===== config.mk =====
export PLATFORM = ihp-sg13g2
export DESIGN_NAME = iq_issue_scheduler
export DESIGN_NICKNAME = d
export VERILOG_FILES = /design/src/rtl/iq_issue_scheduler_pkg.sv /design/src/rtl/iq_age_matrix.sv /design/src/rtl/iq_issue_scheduler.sv
export SDC_FILE = /design/constraint.sdc
export NUM_CORES = 1
export LEC_CHECK = 0
export BUFFER_PORTS_ARGS = -buffer_cell sg13g2_buf_2
export CORE_UTILIZATION = 45
export CTS_CLUSTER_DIAMETER = 100
export CTS_CLUSTER_SIZE = 4
export DETAILED_ROUTE_END_ITERATION = 10
export GPL_ROUTABILITY_DRIVEN = 0
export SYNTH_ARGS = -nofsm -noshare
export SYNTH_HDL_FRONTEND = slang
export SYNTH_HIERARCHICAL = 1
export SYNTH_SLANG_ARGS = --single-unit

===== constraint.sdc =====
create_clock -name clk -period 4 [get_ports clk]
set_input_delay 0.4 -clock clk [delete_from_list [all_inputs] [get_ports clk]]
set_output_delay 0.4 -clock clk [all_outputs]
set_load 0.05 [all_outputs]

===== src/rtl/iq_issue_scheduler_pkg.sv =====
// Shared types for the issue-queue scheduler: queue depth, phys tag width, per-slot state.
// Latency: n/a (types and constants only).
// Backpressure: n/a.
package iq_issue_scheduler_pkg;

   localparam int INSTR_QUEUE_SIZE = 8;
   localparam int IQ_PHYS_TAG_W    = 6;

   typedef logic [IQ_PHYS_TAG_W-1:0] phys_tag_t;

   typedef struct packed {
      logic      valid;
      logic      src1_rdy;
      logic      src2_rdy;
      phys_tag_t src1_tag;
      phys_tag_t src2_tag;
   } iq_slot_state_t;

   // Source is ready at allocation if rename says so, or the producing tag
   // is being broadcast in the very same cycle.
   function automatic logic src_ready_at_alloc(input logic rdy, input phys_tag_t tag,
                                               input logic wb_vld, input phys_tag_t wb_tag);
      return rdy || (wb_vld && (wb_tag == tag));
   endfunction

endpackage


===== src/rtl/iq_age_matrix.sv =====
// Age matrix: tracks relative allocation order and picks the oldest ready slot (one-hot).
// Latency: pick is combinational from registered age state; updates at the rising edge.
// Backpressure: none; the caller qualifies alloc/issue fires.
// Ports: clk/rst_n (sync active-low), clear (flush), alloc_fire/alloc_oh, valid (pre-edge),
//        issue_fire/issue_oh, ready (candidate vector), pick_oh (oldest ready, one-hot).
module iq_age_matrix #(
   parameter int N = 8
) (
   input  logic         clk,
   input  logic         rst_n,
   input  logic         clear,
   input  logic         alloc_fire,
   input  logic [N-1:0] alloc_oh,
   input  logic [N-1:0] valid,
   input  logic         issue_fire,
   input  logic [N-1:0] issue_oh,
   input  logic [N-1:0] ready,
   output logic [N-1:0] pick_oh
);

   // older[i][j] = 1 : slot i was allocated before slot j
   logic [N-1:0] older [N];

   always_ff @(posedge clk) begin
      if (!rst_n || clear) begin
         for (int i = 0; i < N; i++) older[i] <= '0;
      end else begin
         for (int i = 0; i < N; i++) begin
            for (int j = 0; j < N; j++) begin
               // The issued slot leaves the ordering entirely; it can never be
               // the allocated slot since allocation only uses free slots.
               if (issue_fire && (issue_oh[i] || issue_oh[j]))
                  older[i][j] <= 1'b0;
               else if (alloc_fire && alloc_oh[i])
                  older[i][j] <= 1'b0;
               else if (alloc_fire && alloc_oh[j])
                  older[i][j] <= valid[i];
            end
         end
      end
   end

   // A ready slot wins unless some other ready slot is older than it.
   always_comb begin
      pick_oh = '0;
      for (int i = 0; i < N; i++) begin
         pick_oh[i] = ready[i];
         for (int j = 0; j < N; j++) begin
            if (ready[j] && older[j][i]) pick_oh[i] = 1'b0;
         end
      end
   end

endmodule


===== src/rtl/iq_issue_scheduler.sv =====
// Issue scheduler: slot allocation, operand wakeup and oldest-ready-first selection.
// Latency: alloc/wakeup at edge N -> issue_valid in cycle N+1; outputs are from registered state.
// Backpressure: issue_ready low holds entries; alloc_ready low when full, flushing or in reset.
// Ports: alloc_* (dispatch handshake + source tags/ready, alloc_slot out), wb_valid/wb_tag
//        (wakeup broadcast), issue_valid/issue_slot/issue_ready (ALU handshake), flush, occupancy.
module iq_issue_scheduler
   import iq_issue_scheduler_pkg::*;
#(
   parameter int INSTR_QUEUE_SIZE = iq_issue_scheduler_pkg::INSTR_QUEUE_SIZE,
   parameter int PHYS_TAG_W       = IQ_PHYS_TAG_W,
   parameter int SLOT_W           = $clog2(INSTR_QUEUE_SIZE)
) (
   input  logic                  clk,
   input  logic                  rst_n,
   input  logic                  alloc_valid,
   output logic                  alloc_ready,
   output logic [SLOT_W-1:0]     alloc_slot,
   input  logic [PHYS_TAG_W-1:0] alloc_src1_tag,
   input  logic [PHYS_TAG_W-1:0] alloc_src2_tag,
   input  logic                  alloc_src1_rdy,
   input  logic                  alloc_src2_rdy,
   input  logic                  wb_valid,
   input  logic [PHYS_TAG_W-1:0] wb_tag,
   output logic                  issue_valid,
   output logic [SLOT_W-1:0]     issue_slot,
   input  logic                  issue_ready,
   input  logic                  flush,
   output logic [SLOT_W:0]       occupancy
);

   localparam int N = INSTR_QUEUE_SIZE;

   iq_slot_state_t slot_q [N];
   logic [SLOT_W:0] occ_q;

   logic [N-1:0] valid_vec, ready_vec, alloc_oh, pick_oh;
   logic         alloc_fire, issue_fire;

   // Tags are held at the package width; PHYS_TAG_W must not exceed it.
   phys_tag_t wb_tag_p, src1_tag_p, src2_tag_p;
   assign wb_tag_p   = phys_tag_t'(wb_tag);
   assign src1_tag_p = phys_tag_t'(alloc_src1_tag);
   assign src2_tag_p = phys_tag_t'(alloc_src2_tag);

   always_comb begin
      valid_vec = '0;
      ready_vec = '0;
      for (int i = 0; i < N; i++) begin
         valid_vec[i] = slot_q[i].valid;
         ready_vec[i] = slot_q[i].valid && slot_q[i].src1_rdy && slot_q[i].src2_rdy;
      end
   end

   // Lowest-index free slot; scanning downward leaves the lowest one last.
   always_comb begin
      alloc_slot = '0;
      alloc_oh   = '0;
      for (int i = N - 1; i >= 0; i--) begin
         if (!valid_vec[i]) begin
            alloc_slot = SLOT_W'(i);
            alloc_oh   = '0;
            alloc_oh[i] = 1'b1;
         end
      end
   end

   always_comb begin
      issue_slot = '0;
      for (int i = 0; i < N; i++) begin
         if (pick_oh[i]) issue_slot = SLOT_W'(i);
      end
   end

   assign issue_valid = |ready_vec;
   assign occupancy   = occ_q;
   assign alloc_ready = (occ_q < (SLOT_W+1)'(N)) && !flush && rst_n;
   assign alloc_fire  = alloc_valid && alloc_ready;
   assign issue_fire  = issue_valid && issue_ready;

   iq_age_matrix #(.N(N)) u_age (
      .clk        (clk),
      .rst_n      (rst_n),
      .clear      (flush),
      .alloc_fire (alloc_fire),
      .alloc_oh   (alloc_oh),
      .valid      (valid_vec),
      .issue_fire (issue_fire),
      .issue_oh   (pick_oh),
      .ready      (ready_vec),
      .pick_oh    (pick_oh)
   );

   always_ff @(posedge clk) begin
      if (!rst_n) begin
         for (int i = 0; i < N; i++) slot_q[i] <= '0;
         occ_q <= '0;
      end else if (flush) begin
         // Flush wins over same-cycle alloc/issue; the queue drops both.
         for (int i = 0; i < N; i++) slot_q[i].valid <= 1'b0;
         occ_q <= '0;
      end else begin
         for (int i = 0; i < N; i++) begin
            if (wb_valid && slot_q[i].valid && slot_q[i].src1_tag == wb_tag_p)
               slot_q[i].src1_rdy <= 1'b1;
            if (wb_valid && slot_q[i].valid && slot_q[i].src2_tag == wb_tag_p)
               slot_q[i].src2_rdy <= 1'b1;
            if (issue_fire && pick_oh[i])
               slot_q[i].valid <= 1'b0;
            if (alloc_fire && alloc_oh[i]) begin
               slot_q[i].valid    <= 1'b1;
               slot_q[i].src1_tag <= src1_tag_p;
               slot_q[i].src2_tag <= src2_tag_p;
               slot_q[i].src1_rdy <= src_ready_at_alloc(alloc_src1_rdy, src1_tag_p, wb_valid, wb_tag_p);
               slot_q[i].src2_rdy <= src_ready_at_alloc(alloc_src2_rdy, src2_tag_p, wb_valid, wb_tag_p);
            end
         end
         occ_q <= occ_q + (SLOT_W+1)'(alloc_fire) - (SLOT_W+1)'(issue_fire);
      end
   end

endmodule


==> results_dict.tcl, run 1 <==
set metrics [dict create \
    cts.sinks 180 \
    drv_cap 0 \
    finalNetCount 1396 \
    htreeDepth 5 \
    fmax_ghz 0.420 \
    portBuffers 37 \
    yosysTopAreaCellShare_pct 48.3 \
    fin_skew_ns 0.00956 \
    crit_fanout 8 \
    clk_latency_ns 0.38 \
    total_power_mw 4.42 \
    max_stage_delay_ns 0.26 \
    relSlewSlack_pct 80.3 \
    synth_area_leaders "dfrbpq_1, o21ai_1, xor2_1, mux2_1, nand2_1" \
    drive_gt1_share_pct 7.90 \
    grt_usage_pct 9.25 \
    crit_arrival_ns 1.98 \
    synth_flop_cell "dfrbpq_1" \
    first_iter_violations 484 \
    dr.pass1.iters 5 \
    cp-end-kind "output pin" \
    ir_drop_mv 4.37 \
    worst_slew_pin_slew_ns 0.493 \
    crit_type "reg2out" \
    power_switching_uw 719 \
    tns_ns 0 \
    yosysWarnings 4 \
    cts-resized-gates 0 \
    area_growth_pct 16.8 \
    status "finished with violations" \
    fillers 2202 \
    final_cell_area_um2 21300 \
    violations "max-fanout violations" \
    grt_max_degree 17 \
    grt_pass1_wl_um 59300 \
    core_um2 39500 \
    cts_tree "built" \
    diodes 0 \
    synth_top_cell_by_area "dfrbpq_1" \
    place_inst 1319 \
    final_cells 1380 \
    row_count 52 \
    placed_area_um2 19800 \
    clock_path_buffers 3 \
    viasPerCell 6.15 \
    dp_slack_ns 1.88 \
    syn_inst 1072 \
    dp_hpwl_um 28900 \
    p_comb_share_pct 3.8 \
    die_w_um 237 \
    synth_common_cells "dfrbpq_1, o21ai_1, nand2_1" \
    initial_core_util_pct 46.2 \
    drcViolationCount 0 \
    fin_ws_ns 1.62 \
    routed_wirelength_um 38600 \
    drv_fanout 1 \
    final_antenna_net_count 0 \
    power.density_nw_per_um2 207 \
    netlist_area_um2 18300 \
    seqPwrFrac_pct 55.6 \
    cts-buffers-inserted 49 \
    swShare_pct 16.3 \
    maxSlewViolCount 0 \
    path_clk_slew_ns 0.03 \
    route.detailed.wl_per_inst_um 28.0 \
    synth_most_common_cell "dfrbpq_1" \
    rsz0062_at_grt "no" \
    crit_family "buffers and inverters" \
    ys_seq_elements 180 \
    post-cts-setup-buffers 0 \
    die_area_um2 55900 \
    setup_viol 0 \
    p_leak_nw 1240 \
    crit_required_ns 3.60 \
    whs_ns 0.234 \
    hold_buffers 0 \
    crit_chain "and3_1 > buf_1 > a22oi_1 > and4_1 > buf_1 > inv_1 > a21oi_1 > nor2_1 > nor2_1 > o21ai_1 > buf_2" \
    min_period_over_period_pct 59.6 \
    power.share.clock_pct 40.7 \
    finalHoldViolations 0 \
    tap_cells 0 \
    die_h_um 237 \
    synth_area_per_cell_um2 17.0 \
    ios 38 \
    ys_seq_area_share_pct 48.3 \
    antenna_found_initial 0 \
    start_kind "flop" \
    hp-class "in2reg" \
    critPathSlowestCell "dfrbpq_1" \
    rrSetupSlack_ns 1.85 \
    p_int_mw 3.70 \
    root_buffer "buf_8" \
    critPathBufInv 4 \
    overflow 0 \
    via_count 8486 \
    min_period_ns 2.38 \
    fin_util_pct 54.0 \
    first_global_vias 8394 \
    synth_cell_types 39 \
]
## kinds of logic after synthesis
family	Yosys count	synth area share [%]
multiplexers	46	4.57
XOR/XNOR	110	8.74
flip-flops	180	48.3
other	2	0.0794
AO/OA/AOI/OAI	220	11.4
AND/OR/NAND/NOR	407	21.1
buffers and inverters	107	5.89
## layout by cell type (no fill, tap or decap), types with 4 or more instances in the layout
cell type / n
a21oi_1: 37
a22oi_1: 34
and2_1: 21
and3_1: 46
and4_1: 13
buf_1: 108
buf_16: 16
buf_2: 37
buf_8: 33
dfrbpq_1: 180
inv_1: 42
mux2_1: 46
nand2_1: 109
nand2_2: 12
nand2b_1: 6
nand3_1: 82
nand3b_1: 6
nand4_1: 22
nor2_1: 29
nor2b_1: 13
nor3_1: 5
nor3_2: 4
nor4_1: 17
o21ai_1: 144
or2_1: 14
tiehi: 180
xnor2_1: 33
xor2_1: 77
## sequential cells by signal (all words and copies together), names as in the netlist
signal	cells
u_age/older	56
slot_q	120
occupancy	4
## power by group through the flow
stage	logic, mW	clock network [mW]	registers, mW
2_1_floorplan	0.115	0	2.48
3_3_place_gp	0.163	0	2.48
3_5_place_dp	0.163	0	2.48
4_1_cts	0.164	1.81	2.46
5_1_grt	0.185	1.89	2.45
6_report	0.166	1.80	2.46
## worst register-to-register path: stages, from the launching register on
cell,delay [ns]
dfrbpq_1,0.18
buf_1,0.21
nand4_1,0.40
nor3_2,0.33
nand2_2,0.18
buf_1,0.18
buf_1,0.13
buf_1,0.13
buf_1,0.16
nand3_1,0.09
o21ai_1,0.05
## layer usage
| layer | vias up | track usage [%] | routed length [µm] |
|---|---|---|---|
| Metal1 | 4306 | - | - |
| Metal2 | 3923 | 22.2 | 19400 |
| Metal3 | 250 | 15.3 | 17600 |
| Metal4 | 7 | 0.132 | 1550 |
| Metal5 | - | 0 | 44 |
## cell type report
class                           count  area, µm²  area share [%]
Inverter                           31        171           0.799
Clock inverter                     12       65.3           0.306
Sequential cell                   180       8820            41.3
Clock buffer                       49       1500            7.05
Timing Repair Buffer              145       1120            5.24
Tie cell                          180       1310            6.12
Multi-Input combinational cell    783       8360            39.2
## path summary, 6_finish.rpt
| check | cells after the start | endpoint | from |
|---|---|---|---|
| min reg2reg | 2 | slot_q[1][45] | slot_q[1][45] |
| max reg2reg | 10 | slot_q[1][24] | slot_q[0][59] |
| min | 3 | slot_q[0][24] | alloc_src1_tag[3] |
| max | 11 | issue_slot[0] | slot_q[1][44] |
(Power assumes the default switching activity.)
==> run 2, diff against run 1 <==
ABC_AREA = 1   (was not set)
clock period = 2.2 ns   (was 4 ns; I/O delays follow)
==> run 2 against run 1 <==
  * The flow still finishes with violations (max-fanout violations)
  * Clock power up 80%
  * Wire length up 10%
  * Via count up 7.7%
  * Design area about the same
  * Flip-flop and latch count unchanged
  * Synthesized area down 1.3%
  * Synthesized cell count up 14%
  * Largest cell class unchanged
==> results_dict.tcl, run 2 <==
set metrics [dict create \
    status "finished with violations" \
    violations "max-fanout violations" \
    worst_slew_pin_slew_ns 0.452 \
    clk_latency_ns 0.37 \
    placed_area_um2 19600 \
    dr.pass1.iters 5 \
    area_growth_pct 18.4 \
    grt_usage_pct 10.1 \
    cts-buffers-inserted 49 \
    maxSlewViolCount 0 \
    ys_seq_elements 180 \
    cts.sinks 180 \
    overflow 0 \
    crit_required_ns 1.98 \
    antenna_found_initial 0 \
    dp_hpwl_um 32100 \
    min_period_over_period_pct 92.6 \
    start_kind "flop" \
    mostFrequentLayoutCells "nand2_1, tiehi, dfrbpq_1" \
    finalHoldViolations 0 \
    die_h_um 235 \
    routed_wirelength_um 42500 \
    grt_max_degree 17 \
    tap_cells 0 \
    fin_skew_ns 0.00629 \
    seqPwrFrac_pct 55.7 \
    max_flop_register "slot_q" \
    crit_type "reg2out" \
    core_um2 39200 \
    p_comb_share_pct 3.8 \
    initial_core_util_pct 46.0 \
    final_antenna_net_count 0 \
    synth_common_cells "nand2_1, dfrbpq_1, o21ai_1" \
    drcViolationCount 0 \
    synth_most_common_cell "nand2_1" \
    cp-end-kind "output pin" \
    crit_fanout 8 \
    ir_drop_mv 7.66 \
    first_iter_violations 548 \
    tns_ns 0 \
    drv_cap 0 \
    drive_gt1_share_pct 10.5 \
    multi_input_area_um2 8110 \
    die_area_um2 55300 \
    syn_inst 1222 \
    finalNetCount 1554 \
    p_leak_nw 1200 \
    fmax_ghz 0.491 \
    diodes 0 \
    via_count 9139 \
    power.share.clock_pct 40.5 \
    final_cell_area_um2 21400 \
    p_int_mw 6.71 \
    swShare_pct 16.3 \
    hold_buffers 0 \
    synth_top_cell_by_area "dfrbpq_1" \
    yosysTopAreaCellShare_pct 48.9 \
    synth_area_per_cell_um2 14.8 \
    die_w_um 235 \
    rsz0062_at_grt "no" \
    power.density_nw_per_um2 375 \
    ios 38 \
    ys_seq_area_share_pct 48.9 \
    synth_flop_cell "dfrbpq_1" \
    synth_area_leaders "dfrbpq_1, nand2_1, o21ai_1, nand3_1, nor2_1" \
    route.detailed.wl_per_inst_um 27.6 \
    row_count 52 \
    drv_fanout 1 \
    layout.area.seq_um2 8820 \
    largest_register_ffs 120 \
    portBuffers 37 \
    synth_cell_types 34 \
    first_global_vias 8865 \
    crit_arrival_ns 1.82 \
    root_buffer "buf_8" \
    whs_ns 0.129 \
    setup_viol 0 \
    power_switching_mw 1.30 \
    viasPerCell 5.94 \
    path_clk_slew_ns 0.03 \
    hp-class "in2reg" \
    yosysWarnings 4 \
    htreeDepth 5 \
    fillers 2277 \
    netlist_area_um2 18000 \
    total_power_mw 8.01 \
    clock_path_buffers 3 \
    relSlewSlack_pct 82.0 \
    min_period_ns 2.04 \
    cts_tree "built" \
    grt_pass1_wl_um 63100 \
    layout_commonest_cell "nand2_1" \
]
## run 2: cell count changes after synthesis, sizes merged, moves of 44 or more
cell / change
and3: -44
inv: +76
mux2: -46
nand2: +178
nor2: +111
xor2: -47
## run 2: worst paths after layout
path / slack (ns) / endpoint / depth (start not counted) / from
worst max-delay path: 0.16 / issue_slot[1] / 8 / slot_q[1][29]
worst min register to register: 0.29 / u_age/older[0][13] / 2 / u_age/older[0][13]
worst max register to register: 0.46 / u_age/older[1][30] / 14 / slot_q[1][14]
worst min-delay path: 0.13 / slot_q[1][44] / 4 / flush
## run 2: kinds of logic (layout without fill, tap and decap cells)
logic type	count (synthesis)	after routing	synth area share [%]
other cells	2	180	0.0805
compound gates	174	174	9.12
simple gates	649	649	29.9
xor+xnor	73	73	5.88
buf+inv	144	282	6.16
flops	180	180	48.9
## run 2: timing repair
item                       in CTS  in global routing
setup buffers                   0                 11
pin swaps                       1                  5
setup endpoints to repair       2                  3
resized for setup               4                 14
## run 2: worst max-delay path, cell delays in order (launching register included)
cell and delay [ns]:
dfrbpq_1 0.25, nand3_1 0.22, inv_4 0.13, nand4_1 0.26, nor2_2 0.16, nor2_1 0.07
o21ai_1 0.05, nand3_1 0.13, buf_2 0.17
## run 2: layout make-up
class | instances | share of cell area (%)
timing repair buffer | 114 | 4.30
inverter | 107 | 2.99
sequential | 180 | 41.3
tie | 180 | 6.12
clock inverter | 12 | 0.306
multi-input combinational | 896 | 38.0
clock buffer | 49 | 7.04
## run 2: per-stage QoR
| step | util, % | setup WS, ns | instances |
|---|---|---|---|
| floorplan | - | 0.500 | 1400 |
| finish | 54.4 | 0.162 | 1538 |
| global placement | 50.1 | 0.217 | 1466 |
| CTS | 54.1 | 0.00835 | 1527 |
| detailed placement | 50.1 | 0.261 | 1466 |
| global route | 54.4 | 0.0153 | 1538 |
## run 2: power groups by stage
stage                     Combinational [mW]  Sequential [mW]  Clock, mW
after global placement                 0.294             4.50          0
after CTS                              0.297             4.46       3.26
after detailed placement               0.296             4.50          0
after floorplan                        0.202             4.50          0
after global routing                   0.335             4.46       3.40
final                                  0.304             4.46       3.24
## run 2: metal layers
| layer | wire [µm] | global-route usage, % |
|---|---|---|
| Metal3 | 18400 | 16.1 |
| Metal4 | 2680 | 0.606 |
| Metal2 | 21300 | 24.7 |
| Metal5 | 25 | 0 |
==> run 3, diff against run 2 <==
--- a/config.mk
+++ b/config.mk
@@ -9,2 +9,3 @@
 export BUFFER_PORTS_ARGS = -buffer_cell sg13g2_buf_2
+export CORE_ASPECT_RATIO = 1.2
 export CORE_UTILIZATION = 45
--- a/constraint.sdc
+++ b/constraint.sdc
@@ -3,2 +3,2 @@
 set_output_delay 0.22 -clock clk [all_outputs]
-set_load 0.05 [all_outputs]
+set_load 0.005 [all_outputs]
==> run 3 against run 2 <==
  * The run still ends with max-fanout violations unresolved
  * Clock power barely moved
  * Hold slack gained 0.0026 ns
  * Die area rose by 0.10%
  * Largest power group unchanged
==> results_dict.tcl, run 3 (synthesized netlist as in run 2, its figures left out) <==
set metrics [dict create \
    power.density_nw_per_um2 377 \
    setup_viol 0 \
    endpoint "issue_slot[1]" \
    cts.sinks 180 \
    p_comb_share_pct 3.7 \
    layout_commonest_cell "nand2_1" \
    dp_hpwl_um 32200 \
    drive_gt1_share_pct 10.2 \
    largest_register_ffs 120 \
    viasPerCell 6.10 \
    worst_slew_pin_slew_ns 0.451 \
    crit_type "reg2out" \
    whs_ns 0.131 \
    power.share.clock_pct 40.6 \
    fillers 2316 \
    fin_ws_ns 0.191 \
    start_kind "flop" \
    tap_cells 0 \
    core_um2 39300 \
    overflow 0 \
    place_inst 1461 \
    row_count 57 \
    rsz0062_at_grt "no" \
    crit_arrival_ns 1.79 \
    reg2reg_depth 13 \
    cp-end-kind "output pin" \
    violations "max-fanout violations" \
    finalNetCount 1543 \
    die_area_um2 55400 \
    final_cells 1527 \
    clk_latency_ns 0.37 \
    hp-class "in2reg" \
    route.detailed.wl_per_inst_um 27.7 \
    cts-buffers-inserted 49 \
    ios 38 \
    min_period_over_period_pct 91.3 \
    first_global_vias 9049 \
    dp_slack_ns 0.360 \
    drv_cap 0 \
    p_leak_nw 1200 \
    grt_pass1_wl_um 63800 \
    die_w_um 218 \
    relSlewSlack_pct 82.0 \
    min_period_ns 2.01 \
    grt_max_degree 17 \
    initial_core_util_pct 45.9 \
    total_power_mw 8.01 \
    routed_wirelength_um 42300 \
    rrSetupSlack_ns 0.42 \
    swShare_pct 16.3 \
    r2r-end "u_age/older[0][8]" \
    antenna_found_initial 0 \
    grt_usage_pct 10.2 \
    fmax_ghz 0.498 \
    mostFrequentLayoutCells "nand2_1, dfrbpq_1, tiehi" \
    r2r-start "slot_q[0][14]" \
    htreeDepth 5 \
    tns_ns 0 \
    diodes 0 \
    drcViolationCount 0 \
    root_buffer "buf_8" \
    p_int_mw 6.71 \
    critPathLaunch "slot_q[0][44]" \
    crit_required_ns 1.98 \
    fin_util_pct 54.1 \
    fin_skew_ns 0.00733 \
    max_flop_register "slot_q" \
    status "finished with violations" \
    portBuffers 37 \
    path_clk_slew_ns 0.03 \
    die_h_um 254 \
    power_switching_mw 1.31 \
    crit_fanout 8 \
    placed_area_um2 19600 \
    first_iter_violations 662 \
    clock_path_buffers 3 \
    ir_drop_mv 9.06 \
    area_growth_pct 17.8 \
    seqPwrFrac_pct 55.7 \
    final_antenna_net_count 0 \
    dr.pass1.iters 4 \
    final_cell_area_um2 21200 \
    drv_fanout 1 \
    maxSlewViolCount 0 \
    via_count 9311 \
    cts_tree "built" \
    finalHoldViolations 0 \
]
==> run 3: cell types whose count changed in the layout (fill, tap and decap cells not counted) <==
cell / before / now
buf_1: 73 / 61
buf_2: 38 / 42
buf_4: 3 / 0
dfrbpq_1: 179 / 180
dfrbpq_2: 1 / 0
inv_1: 98 / 103
inv_2: 16 / 13
inv_4: 5 / 3
nor2_1: 116 / 117
nor2_2: 25 / 24
==> run 3: how the worst min path moves through the flow <==
stage / start / end / slack [ns] / cells after the start
after floorplan: u_age/older[0][20] / u_age/older[0][20] / 0.26 / 2
after global placement: u_age/older[0][30] / u_age/older[0][30] / 0.28 / 2
after detailed placement: slot_q[0][8] / slot_q[0][8] / 0.29 / 2
after CTS: rst_n / occupancy[2] / 0.11 / 3
after global routing: rst_n / occupancy[2] / 0.13 / 3
final: rst_n / occupancy[2] / 0.13 / 3
==> run 3: area by class of cell <==
class	instances	area [µm²]	share of cell area (%)
multi-input combinational	896	8100	38.1
tie	180	1310	6.15
clock inverter	12	65.3	0.307
sequential	180	8820	41.5
clock buffer	49	1500	7.08
inverter	107	622	2.93
timing repair buffer	103	824	3.88
==> run 3: power by group through the flow <==
| stage | Combinational [mW] | Sequential [mW] | Clock [mW] |
|---|---|---|---|
| after floorplan | 0.198 | 4.50 | 0 |
| after global placement | 0.286 | 4.50 | 0 |
| after detailed placement | 0.288 | 4.50 | 0 |
| after CTS | 0.290 | 4.46 | 3.28 |
| after global routing | 0.331 | 4.46 | 3.43 |
| final | 0.296 | 4.47 | 3.25 |
==> run 3: timing repair <==
action                     4_1_cts  5_1_grt
resized for setup                2        6
cloned                           0        0
hold buffers                     0        0
pin swaps                        0        3
setup buffers                    0        5
setup endpoints to repair        2        3
hold endpoints to repair         0        0
==> run 3: worst max-delay path, stage by stage, from the launching register on <==
cell	delay [ns]
dfrbpq_1	0.25
nand3_1	0.15
inv_1	0.21
nand4_1	0.18
nor2_1	0.16
buf_2	0.20
o21ai_1	0.09
nand3_1	0.08
buf_2	0.10
==> run 3: metal layers <==
metal / track usage (%) / vias up / routed length (µm)
Metal5: 0 / - / 20
Metal3: 14.3 / 373 / 16900
Metal4: 0.444 / 2 / 3030
Metal1: - / 4592 / -
Metal2: 27.3 / 4344 / 22400
